**config.mk**
```make
export PLATFORM = ihp-sg13g2
export DESIGN_NAME = pwm_param_rx
export DESIGN_NICKNAME = d
export VERILOG_FILES = /design/src/rtl/pwm_param_rx.sv
export SDC_FILE = /design/constraint.sdc
export NUM_CORES = 1
export LEC_CHECK = 0
export ABC_AREA = 0
export ABC_CLOCK_PERIOD_IN_PS = 15500
export BUFFER_PORTS_ARGS = -buffer_cell sg13g2_buf_2
export CAP_MARGIN = 10
export CORE_ASPECT_RATIO = 1.4
export CORE_MARGIN = 22
export CORE_UTILIZATION = 25
export DETAILED_ROUTE_END_ITERATION = 8
export HOLD_SLACK_MARGIN = 0.02
export PLACE_DENSITY_LB_ADDON = 0.3
export SYNTH_ARGS = -nofsm -noshare
export SYNTH_HDL_FRONTEND = slang
export SYNTH_SLANG_ARGS = --single-unit
```
**constraint.sdc**
```tcl
create_clock -name clk -period 15.5 [get_ports clk]
set_input_delay 3.1 -clock clk [delete_from_list [all_inputs] [get_ports clk]]
set_output_delay 3.1 -clock clk [all_outputs]
set_load 0.01 [all_outputs]
```
**src/rtl/pwm_param_rx.sv**
```systemverilog
// Receives PWM parameter frames over a UDP AXI-Stream and converts frequency/duty
// into period and high-time cycle counts using a shared 40-bit restoring divider.
module pwm_param_rx #(
  parameter int unsigned PWM_NUM      = 5,
  parameter logic [7:0]  ID_PWM_PARAM = 8'd0,
  parameter int unsigned CLK_FREQ     = 100000000
) (
  input  logic        clk,
  input  logic        rst,
  input  logic [31:0] rx_axis_udp_tdata,
  input  logic        rx_axis_udp_tvalid,
  input  logic        rx_axis_udp_tlast,
  input  logic [7:0]  rx_axis_udp_tuser,
  output logic        cfg_valid,
  output logic [7:0]  cfg_channel,
  output logic [31:0] cfg_period,
  output logic [31:0] cfg_high,
  output logic        cfg_en,
  output logic        busy,
  output logic        err
);

  localparam logic [31:0] FREQ_MAX  = 32'(CLK_FREQ / 2);
  localparam logic [39:0] DIVIDEND1 = 40'(CLK_FREQ);
  localparam logic [8:0]  CH_LIMIT  = 9'(PWM_NUM);

  typedef enum logic [2:0] {IDLE, RECV, DRAIN, DIV1, DIV2, OUT} state_t;

  state_t      state_q, state_d;
  logic [2:0]  idx_q, idx_d;
  logic [7:0]  ch_q, ch_d;
  logic [31:0] freq_q, freq_d;
  logic [6:0]  duty_q, duty_d;
  logic        en_q, en_d;
  logic        mid_q, mid_d;
  logic        drop_q, drop_d;
  logic        ld_q, ld_d;
  logic [5:0]  cnt_q, cnt_d;
  logic [39:0] quo_q, quo_d;
  logic [31:0] rem_q, rem_d;
  logic [31:0] dvs_q, dvs_d;
  logic [31:0] period_q, period_d;
  logic        cfg_valid_q, cfg_valid_d;
  logic [7:0]  cfg_channel_q, cfg_channel_d;
  logic [31:0] cfg_period_q, cfg_period_d;
  logic [31:0] cfg_high_q, cfg_high_d;
  logic        cfg_en_q, cfg_en_d;
  logic        busy_q, busy_d;
  logic        err_q, err_d;

  logic [32:0] rem_sh;
  logic        q_bit;
  logic [31:0] rem_nx;
  logic [39:0] quo_nx;
  logic        first_beat, hit, busy_now, bad_frame;

  // One restoring-division step: shift in the next dividend bit, subtract if it fits.
  always_comb begin
    rem_sh = {rem_q, quo_q[39]};
    q_bit  = (rem_sh >= {1'b0, dvs_q});
    rem_nx = q_bit ? 32'(rem_sh - {1'b0, dvs_q}) : rem_sh[31:0];
    quo_nx = {quo_q[38:0], q_bit};
  end

  always_comb begin
    state_d       = state_q;
    idx_d         = idx_q;
    ch_d          = ch_q;
    freq_d        = freq_q;
    duty_d        = duty_q;
    en_d          = en_q;
    mid_d         = mid_q;
    drop_d        = drop_q;
    ld_d          = ld_q;
    cnt_d         = cnt_q;
    quo_d         = quo_q;
    rem_d         = rem_q;
    dvs_d         = dvs_q;
    period_d      = period_q;
    cfg_valid_d   = 1'b0;
    cfg_channel_d = cfg_channel_q;
    cfg_period_d  = cfg_period_q;
    cfg_high_d    = cfg_high_q;
    cfg_en_d      = cfg_en_q;
    err_d         = 1'b0;

    first_beat = rx_axis_udp_tvalid && !mid_q;
    hit        = first_beat && (rx_axis_udp_tuser == ID_PWM_PARAM);
    busy_now   = (state_q == DIV1) || (state_q == DIV2) || (state_q == OUT);
    bad_frame  = ({1'b0, ch_q} >= CH_LIMIT) || (freq_q == '0) || (freq_q > FREQ_MAX);

    if (rx_axis_udp_tvalid) mid_d = !rx_axis_udp_tlast;

    // Frames that begin during a calculation are swallowed whole, with err on their last beat.
    if (drop_q) begin
      if (rx_axis_udp_tvalid && rx_axis_udp_tlast) begin
        drop_d = 1'b0;
        err_d  = 1'b1;
      end
    end else if (busy_now && hit) begin
      if (rx_axis_udp_tlast) err_d  = 1'b1;
      else                   drop_d = 1'b1;
    end

    unique case (state_q)
      IDLE: begin
        if (hit) begin
          if (rx_axis_udp_tlast) begin
            err_d = 1'b1;
          end else begin
            ch_d    = rx_axis_udp_tdata[7:0];
            idx_d   = 3'd1;
            state_d = RECV;
          end
        end
      end
      RECV: begin
        if (rx_axis_udp_tvalid) begin
          idx_d = idx_q + 3'd1;
          case (idx_q)
            3'd1:    freq_d = rx_axis_udp_tdata;
            3'd2:    duty_d = (rx_axis_udp_tdata[6:0] > 7'd100) ? 7'd100 : rx_axis_udp_tdata[6:0];
            default: ;
          endcase
          if (idx_q == 3'd4) begin
            en_d = rx_axis_udp_tdata[0];
            if (!rx_axis_udp_tlast) begin
              err_d   = 1'b1;
              state_d = DRAIN;
            end else if (bad_frame) begin
              err_d   = 1'b1;
              state_d = IDLE;
            end else begin
              quo_d   = DIVIDEND1;
              rem_d   = '0;
              dvs_d   = freq_q;
              cnt_d   = '0;
              state_d = DIV1;
            end
          end else if (rx_axis_udp_tlast) begin
            err_d   = 1'b1;
            state_d = IDLE;
          end
        end
      end
      DRAIN: begin
        if (rx_axis_udp_tvalid && rx_axis_udp_tlast) state_d = IDLE;
      end
      DIV1: begin
        quo_d = quo_nx;
        rem_d = rem_nx;
        cnt_d = cnt_q + 6'd1;
        if (cnt_q == 6'd39) begin
          period_d = quo_nx[31:0];
          ld_d     = 1'b1;
          state_d  = DIV2;
        end
      end
      DIV2: begin
        // First DIV2 cycle registers the full 40-bit period*duty product before dividing by 100.
        if (ld_q) begin
          quo_d = 40'(period_q) * 40'(duty_q);
          rem_d = '0;
          dvs_d = 32'd100;
          cnt_d = '0;
          ld_d  = 1'b0;
        end else begin
          quo_d = quo_nx;
          rem_d = rem_nx;
          cnt_d = cnt_q + 6'd1;
          if (cnt_q == 6'd39) begin
            cfg_valid_d   = 1'b1;
            cfg_channel_d = ch_q;
            cfg_period_d  = period_q;
            cfg_high_d    = quo_nx[31:0];
            cfg_en_d      = en_q;
            state_d       = OUT;
          end
        end
      end
      OUT:     state_d = IDLE;
      default: state_d = IDLE;
    endcase

    busy_d = (state_d == DIV1) || (state_d == DIV2) || (state_d == OUT);
  end

  always_ff @(posedge clk or posedge rst) begin
    if (rst) begin
      state_q       <= IDLE;
      idx_q         <= '0;
      ch_q          <= '0;
      freq_q        <= '0;
      duty_q        <= '0;
      en_q          <= 1'b0;
      mid_q         <= 1'b0;
      drop_q        <= 1'b0;
      ld_q          <= 1'b0;
      cnt_q         <= '0;
      quo_q         <= '0;
      rem_q         <= '0;
      dvs_q         <= '0;
      period_q      <= '0;
      cfg_valid_q   <= 1'b0;
      cfg_channel_q <= '0;
      cfg_period_q  <= '0;
      cfg_high_q    <= '0;
      cfg_en_q      <= 1'b0;
      busy_q        <= 1'b0;
      err_q         <= 1'b0;
    end else begin
      state_q       <= state_d;
      idx_q         <= idx_d;
      ch_q          <= ch_d;
      freq_q        <= freq_d;
      duty_q        <= duty_d;
      en_q          <= en_d;
      mid_q         <= mid_d;
      drop_q        <= drop_d;
      ld_q          <= ld_d;
      cnt_q         <= cnt_d;
      quo_q         <= quo_d;
      rem_q         <= rem_d;
      dvs_q         <= dvs_d;
      period_q      <= period_d;
      cfg_valid_q   <= cfg_valid_d;
      cfg_channel_q <= cfg_channel_d;
      cfg_period_q  <= cfg_period_d;
      cfg_high_q    <= cfg_high_d;
      cfg_en_q      <= cfg_en_d;
      busy_q        <= busy_d;
      err_q         <= err_d;
    end
  end

  assign cfg_valid   = cfg_valid_q;
  assign cfg_channel = cfg_channel_q;
  assign cfg_period  = cfg_period_q;
  assign cfg_high    = cfg_high_q;
  assign cfg_en      = cfg_en_q;
  assign busy        = busy_q;
  assign err         = err_q;

endmodule

```
==> flow_summary.toml, run 1 <==
[drt]
route.vias.total = 19359
firstDrtPassIters = 5
drc_errors = 0
wl_metal3_um = 38000
wl_um = 89100
drt-initial-drc-count = 889
wire_per_inst_um = 29.6
wl_metal4_um = 1930
drt-vias-per-instance = 6.43
wl_metal2_um = 49100
antenna_left = 0

[floorplan]
die_x_um = 383
num_tap_cells = 0
initial_core_util = 0.252
ioPinCount = 120
die_h_um = 519
die-area_um2 = 199000
placementRows = 125
design.core.area_um2 = 160000

[logic_synthesis]
ys_ff_latch = 275
synth-seq-area-share = 0.335
synth.avg_cell_area_um2 = 13.8
synth_cell_type_count = 34
synth.yosys.warnings = 1
syn_inst = 2910
syn_area_um2 = 40300
synth_fp_nets = 2954

[placement]
io_buffers = 119
dp_hpwl_um = 72100
finalWeightedCongestion = 0.525
dpl.cell_count = 2959

[critical_path]
crit_required_ns = 15.60
crit_type = "primary input to async pin"
critical-path-slowest-cell = "buf_1"
worst_setup_path_end_kind = "async pin"
path_delay_family = "buffers and inverters"
critPathLaunchType = "primary input"
cp_slowest_stage_delay_ns = 0.26
r2r-end = "quo_q[37]$_DFFE_PP0P_"
worst-r2r-setup-slack_ns = 10.68
path_cells = "buf_2, inv_1, buf_1, buf_1, buf_1, buf_1, buf_1, buf_1, buf_1, buf_1"
crit_fanout = 8
critPathArrivalTime_ns = 5.02
worst-r2r-cell-count = 25
critPathMostFrequentCell = "buf_1"
reg2reg_from = "duty_q[4]$_DFFE_PP0P_"
crit_buf_inv = 10

[timing]
rsz0062_at_grt = "no"
tns_ns = 0
hold_violations = 0
slew_headroom = 0.791
fin_skew_ns = 0.00697
timing.fmax_mhz = 203
period_minus_slack_ns = 4.92
post-route-period-util = 0.317
worstMarginPinSlew_ns = 0.525
drv_fanout = 0
setup_viol = 0
slew_violations = 0

[pwr]
ir_drop_mv = 2.37
p_leak_uw = 7.52
powerDensity_nw_per_um2 = 41.4

[cts]
htreeDepth = 3
postCtsSetupBuffers = 0
clock_latency_ns = 0.28
cts-root-buf = "buf_16"
clk_pin_slew_ns = 0.03
cts_sinks = 275
cts-hold-fix-buffers = 0
tritoncts = "done"
cts-resized-gates = 0
cts_inserted_buffers = 44
clk_path_buf_depth = 3

[min_path]
holdCritStartpoint = "cfg_high[23]$_DFFE_PP0P_"
min-delay-path-class = "register to register"
hold_path_end = "cfg_high[23]$_DFFE_PP0P_"
whs_path_depth = 2

[layout]
n_fill_cell = 11021
syn_to_final_growth_pct = 5.72
antenna_cells = 0
fin_cells = 3010
drive_above_1_share = 0.0588
final_net_count = 3049

[grt]
grt-ovfl-total = 0
track_usage = 0.0574
antenna_found_initial = 0
grt_max_degree = 9
grt_pass1_vias = 19084
grt_pass1_wl_um = 136000

[flow_run]
cap_violations = 0

[run_status]
status = "completed"
[stage by stage]
stage               instance area [µm²]  power, µW  setup slack [ns]  hold WS (ns)  utilization
floorplan                         40300       1060              7.55         0.269            -
global placement                  40300       1070             10.22         0.273        0.252
detailed placement                40300       1070             10.23         0.276        0.252
CTS                               42600       1770             10.56         0.283        0.266
global route                      42600       1800             10.21         0.300        0.266
finish                            42600       1760             10.58         0.280        0.266
[synth_stat cells (all sizes together)]
cell	instances	area, µm²
nand2	431	3140
o21ai	309	2800
xnor2	297	4310
buf	291	2620
dfrbpq	275	13500
nor2	158	1150
a21oi	133	1220
mux2	133	2410
inv	109	593
xor2	90	1310
a22oi	85	922
nand3	69	626
a221oi	67	973
nor3	67	608
and2	65	590
nand2b	63	572
a21o	56	711
nor2b	51	463
or2	51	463
nand4	42	457
nor4	20	229
and3	18	229
nand3b	12	152
or3	9	114
and4	5	72.6
or4	4	58.1
[placed cells by master, fill, tap and decap left out, types with 69 or more instances in the layout]
cell	instances
buf_2	119
nand3_1	69
xnor2_1	297
nor2_1	156
buf_1	221
a22oi_1	85
nand2_1	429
a21oi_1	130
mux2_1	133
inv_1	110
xor2_1	90
o21ai_1	309
dfrbpq_1	275
[sequential cells by signal, indices dropped and copies added (netlist names), 7 cells and up]
name	flops
quo_q	40
cfg_high	32
cfg_period	32
dvs_q	32
freq_q	32
period_q	32
rem_q	32
cfg_channel	8
ch_q	8
duty_q	7
[where the power goes]
| group | switching, µW | internal (µW) |
|---|---|---|
| logic | 34.8 | 23.2 |
| clock network | 229 | 460 |
| registers | 23.6 | 982 |
[layer usage]
layer | GRT usage | up-vias | share of wire
Metal2 | 0.146 | 8821 | 0.55
Metal3 | 0.0894 | 327 | 0.43
Metal1 | - | 10207 | -
Metal4 | 0 | 4 | 0.022
Metal5 | 0 | - | 0.00046
[how the worst max path moves through the flow]
| stage | startpoint | endpoint | cells after the start |
|---|---|---|---|
| finish | rst | cfg_period[9]$_DFFE_PP0P_ | 10 |
| global route | duty_q[4]$_DFFE_PP0P_ | quo_q[37]$_DFFE_PP0P_ | 25 |
| CTS | rst | cfg_period[3]$_DFFE_PP0P_ | 10 |
| detailed placement | rst | cfg_period[9]$_DFFE_PP0P_ | 10 |
| global placement | rst | cfg_period[9]$_DFFE_PP0P_ | 10 |
| floorplan | rst | busy$_DFF_PP0_ | 1 |
[final cells by class]
| class | count | area, µm² | area share |
|---|---|---|---|
| Inverter | 109 | 593 | 0.0139 |
| Clock inverter | 2 | 16.3 | 0.000384 |
| Clock buffer | 49 | 2220 | 0.0522 |
| Sequential cell | 275 | 13500 | 0.316 |
| Timing Repair Buffer | 340 | 2680 | 0.0630 |
| Multi-Input combinational cell | 2235 | 23600 | 0.554 |
[worst register-to-register path: stages, from the launching register on]
cell and delay, ns:
dfrbpq_1 0.25, buf_1 0.18, buf_1 0.16, buf_1 0.22, buf_1 0.18, nand2_1 0.10
xnor2_1 0.12, xnor2_1 0.27, o21ai_1 0.15, a221oi_1 0.20, xor2_1 0.21, xor2_1 0.15
xnor2_1 0.18, xor2_1 0.24, nand4_1 0.23, nor4_2 0.16, nand4_1 0.15, o21ai_1 0.40
a221oi_1 0.17, or3_1 0.24, a21oi_2 0.08, o21ai_1 0.18, o21ai_1 0.14, nand3_1 0.11
xnor2_1 0.14, o21ai_1 0.09
[kinds of logic (layout without fill, tap and decap cells)]
family,count (synthesis),count (layout),synth area share
and+or+nand+nor,1065,1065,0.222
DFF,275,275,0.335
muxes,133,133,0.0599
AOI/OAI and AO/OA,650,650,0.165
buffers and inverters,400,500,0.0798
xor gates and xnor gates,387,387,0.139
No activity file was read; power rests on OpenSTA's default activity.
==> inputs of run 2 (changes only) <==
ABC_CLOCK_PERIOD_IN_PS = 4200   (was 15500)
clock period = 4.2 ns   (was 15.5 ns; I/O delays follow)
==> flow_summary.toml, run 2 (synthesis gave the netlist of run 1 again) <==
[floorplan]
initial_core_util = 0.252
ioPinCount = 120
num_tap_cells = 0
placementRows = 125
die-area_um2 = 199000
die_h_um = 519
design.core.area_um2 = 160000
die_x_um = 383

[layout]
regMostFlops = "quo_q"
final_cell_mix = "nand2_1, o21ai_1, xnor2_1"
antenna_cells = 0
drive_above_1_share = 0.0706
largest_reg_flops = 40
fin_area_um2 = 43500
final_common_cell = "nand2_1"
n_fill_cell = 11023
syn_to_final_growth_pct = 7.96
final_net_count = 3144

[timing]
worstMarginPinSlew_ns = 0.567
slew_headroom = 0.774
setup_viol = 0
hold_violations = 0
fin_skew_ns = 0.0113
post-route-period-util = 0.930
slew_violations = 0
timing.fmax_mhz = 256
tns_ns = 0
drv_fanout = 0
fin_ws_ns = 0.296
period_minus_slack_ns = 3.90

[flow_run]
cap_violations = 0

[cts]
clk_pin_slew_ns = 0.03
cts_sinks = 275
cts_inserted_buffers = 44
cts-hold-fix-buffers = 0
clock_latency_ns = 0.28
cts-root-buf = "buf_16"
clk_path_buf_depth = 3
htreeDepth = 3
tritoncts = "done"

[critical_path]
crit_required_ns = 4.36
crit_fanout = 8
critPathLaunchType = "register"
worst_setup_path_end_kind = "register"
crit_type = "register to register"
critPathArrivalTime_ns = 4.06
worst-r2r-setup-slack_ns = 0.30

[placement]
dp_hpwl_um = 73300
finalWeightedCongestion = 0.516
placed_area_um2 = 40800
pre_cts_slack_ns = 0.137
io_buffers = 119

[drt]
drt-vias-per-instance = 6.28
wl_um = 91400
antenna_left = 0
wire_per_inst_um = 29.4
firstDrtPassIters = 5
drc_errors = 0
route.vias.total = 19492
drt-initial-drc-count = 905

[pwr]
p_leak_uw = 7.47
ir_drop_mv = 14.3
p_total_uw = 6560
powerDensity_nw_per_um2 = 151

[min_path]
min-delay-path-class = "register to register"

[run_status]
status = "completed"

[grt]
grt_pass1_wl_um = 138000
grt_max_degree = 9
grt_pass1_vias = 19464
antenna_found_initial = 0
grt-ovfl-total = 0
track_usage = 0.0588
==> run 2: cell count changes in the layout (fill, tap and decap cells not counted), moves of 2 or more <==
cell / delta
inv_1: -2
buf_1: +59
dfrbpq_1: -2
buf_8: +4
dfrbpq_2: +2
buf_2: +26
buf_4: +6
==> run 2: path summary, 6_finish.rpt <==
kind	start	end	depth (start not counted)
min reg2reg	cfg_high[27]$_DFFE_PP0P_	cfg_high[27]$_DFFE_PP0P_	2
max in group asynchronous	rst	period_q[19]$_DFFE_PP0P_	6
max	duty_q[1]$_DFFE_PP0P_	quo_q[38]$_DFFE_PP0P_	25
min	cfg_high[27]$_DFFE_PP0P_	cfg_high[27]$_DFFE_PP0P_	2
min in group asynchronous	rst	freq_q[6]$_DFFE_PP0P_	2
max reg2reg	duty_q[1]$_DFFE_PP0P_	quo_q[38]$_DFFE_PP0P_	25
==> run 2: critical path: stages (launching register included) <==
cell	delay (ns)
dfrbpq_1	0.23
buf_1	0.21
nand2_1	0.12
xor2_1	0.13
xnor2_1	0.20
xor2_1	0.17
xnor2_1	0.18
xor2_1	0.22
xor2_1	0.17
xnor2_1	0.21
a221oi_1	0.14
or4_1	0.19
a221oi_1	0.12
buf_4	0.17
and2_1	0.12
o21ai_1	0.08
buf_4	0.10
a221oi_1	0.14
or3_1	0.17
a21oi_2	0.07
o21ai_1	0.15
buf_1	0.12
a22oi_1	0.07
nand2b_1	0.10
a21oi_1	0.11
o21ai_1	0.07
==> run 2: timing repair <==
| action | in CTS | in global routing |
|---|---|---|
| setup buffers | 0 | 46 |
| endpoints found under the setup margin | 0 | 16 |
| resized for setup | 0 | 10 |
| endpoints found under the hold margin | 0 | 0 |
==> run 2: routing by layer <==
layer   track usage  wire length [µm]  vias up
Metal1            -                 -    10383
Metal2        0.146             49300     8830
Metal3       0.0942             40100      277
Metal4            0              2040        2
Metal5            0                31        -
==> run 2: area by class of cell <==
| cell class | instances | area [µm²] | area share |
|---|---|---|---|
| Clock buffer | 50 | 2270 | 0.0522 |
| Inverter | 109 | 595 | 0.0137 |
| Multi-Input combinational cell | 2235 | 23600 | 0.543 |
| Sequential cell | 275 | 13500 | 0.310 |
| Timing Repair Buffer | 435 | 3530 | 0.0812 |
==> run 2: power by group <==
part           internal [µW]  switching [µW]
Sequential              3620            84.4
Clock                   1730             896
Combinational           86.1             132
==> run 2: per-stage QoR <==
stage,cells,util,hold WS [ns]
CTS,3058,0.269,0.284
global placement,3008,0.255,0.275
global route,3104,0.272,0.295
detailed placement,3008,0.255,0.277
floorplan,2910,-,0.269
finish,3104,0.272,0.280
==> inputs of run 3 (changes only) <==
ABC_CLOCK_PERIOD_IN_PS = 3400   (was 4200)
clock period = 3.4 ns   (was 4.2 ns; I/O delays follow)
==> flow_summary.toml, run 3 (synthesis gave the netlist of run 1 again) <==
[critical_path]
crit_type = "register to register"
reg2reg_from = "duty_q[6]$_DFFE_PP0P_"
critical-path-slowest-cell = "a221oi_1"
cp_slowest_stage_delay_ns = 0.23
worst-r2r-setup-slack_ns = -0.34
critPathLaunchType = "register"
worst-r2r-cell-count = 29
r2r-end = "quo_q[38]$_DFFE_PP0P_"
worst_setup_path_end_kind = "register"
critPathArrivalTime_ns = 3.89
crit_fanout = 6
crit_required_ns = 3.55

[timing]
hold_violations = 0
post-route-period-util = 1.10
fin_skew_ns = 0.0102
period_minus_slack_ns = 3.74
worstMarginPinSlew_ns = 0.687
timing.fmax_mhz = 267
slew_headroom = 0.726
setup_viol = 10
fin_ws_ns = -0.344
slew_violations = 0
drv_fanout = 0
tns_ns = -1.94
rsz0062_at_grt = "yes"

[cts]
cts-root-buf = "buf_16"
clock_latency_ns = 0.28
clk_pin_slew_ns = 0.03
htreeDepth = 3
cts_sinks = 275
tritoncts = "done"
cts_inserted_buffers = 44
clk_path_buf_depth = 3

[drt]
wl_metal4_um = 2620
wl_metal3_um = 40700
wl_metal2_um = 54200
wire_per_inst_um = 26.0
route.vias.total = 21752
antenna_left = 0
drt-vias-per-instance = 5.81
firstDrtPassIters = 6
drc_errors = 0
wl_um = 97500
drt-initial-drc-count = 889

[floorplan]
die_x_um = 383
initial_core_util = 0.252
num_tap_cells = 0
die_h_um = 519
design.core.area_um2 = 160000
die-area_um2 = 199000
placementRows = 125
ioPinCount = 120

[grt]
grt_pass1_wl_um = 147000
track_usage = 0.0620
grt_pass1_vias = 21147
grt_max_degree = 9
antenna_found_initial = 0
grt-ovfl-total = 0

[min_path]
min-delay-path-class = "register to register"
whs_path_depth = 2
hold_path_end = "cfg_high[21]$_DFFE_PP0P_"
holdCritStartpoint = "cfg_high[21]$_DFFE_PP0P_"

[layout]
final_common_cell = "buf_1"
fin_util = 0.308
regMostFlops = "quo_q"
antenna_cells = 0
syn_to_final_growth_pct = 22.5
largest_reg_flops = 40
final_cell_mix = "buf_1, nand2_1, o21ai_1"
final_net_count = 3785
drive_above_1_share = 0.105

[placement]
io_buffers = 119
dp_hpwl_um = 77900
finalWeightedCongestion = 0.516
pre_cts_slack_ns = -0.613

[run_status]
status = "finished, violations left"
violations = "negative setup slack"

[pwr]
p_leak_uw = 7.16
ir_drop_mv = 5.16
p_total_uw = 8040
powerDensity_nw_per_um2 = 163

[flow_run]
cap_violations = 0
run 3: cell count changes in the layout (fill, tap and decap cells not counted), moves of 17 or more:
cell / delta
nand2_1: -17
buf_1: +526
nand2_2: +17
buf_2: +60
buf_8: +48
run 3: worst max path at each step:
stage                                      from                    end  slack [ns]  cells past startpoint
final                     duty_q[6]$_DFFE_PP0P_  quo_q[38]$_DFFE_PP0P_       -0.34                     29
after detailed placement  duty_q[6]$_DFFE_PP0P_  quo_q[38]$_DFFE_PP0P_       -0.61                     28
after floorplan           duty_q[2]$_DFFE_PP0P_  quo_q[37]$_DFFE_PP0P_        0.13                     29
after global placement    duty_q[1]$_DFFE_PP0P_  quo_q[38]$_DFFE_PP0P_       -0.39                     26
after global routing      duty_q[2]$_DFFE_PP0P_  quo_q[37]$_DFFE_PP0P_       -0.62                     28
after CTS                 duty_q[6]$_DFFE_PP0P_  quo_q[38]$_DFFE_PP0P_       -0.24                     29
run 3: final cells by class:
class / instances / area [µm²]
Multi-Input combinational cell: 2235 / 23800
Timing Repair Buffer: 1076 / 9190
Fill cell: 10881 / 111000
Clock buffer: 49 / 2220
Sequential cell: 275 / 13500
Inverter: 109 / 597
Clock inverter: 2 / 16.3
run 3: power breakdown:
group	internal, µW	switching, µW
sequential	4480	102
combinational	112	166
clock	2100	1080
run 3: timing repair:
item	CTS	global route
setup buffers	132	39
pin swaps	107	80
endpoints found under the setup margin	13	54
hold buffers	0	0
gates resized for setup	61	54
endpoints found under the hold margin	0	0
run 3: through the flow:
stage / area, µm² / hold WS [ns] / std cells
global placement: 45500 / 0.274 / 3556
global route: 49300 / 0.293 / 3746
detailed placement: 45500 / 0.275 / 3557
finish: 49300 / 0.278 / 3746
CTS: 48800 / 0.282 / 3712
floorplan: 40300 / 0.269 / 2910
run 3: metal layers:
| layer | vias to the layer above | GRT usage | part of all wire |
|---|---|---|---|
| Metal5 | - | 0 | 0 |
| Metal4 | 0 | 0.00126 | 0.027 |
| Metal3 | 370 | 0.0950 | 0.42 |
| Metal2 | 9707 | 0.158 | 0.56 |
| Metal1 | 11675 | - | - |
run 3: critical path, delay by kind of cell (launching register included):
family | cells | cell delay [ns]
xor+xnor | 5 | 0.67
simple gates | 4 | 0.37
buf+inv | 8 | 0.76
flops | 1 | 0.19
compound gates | 12 | 1.62
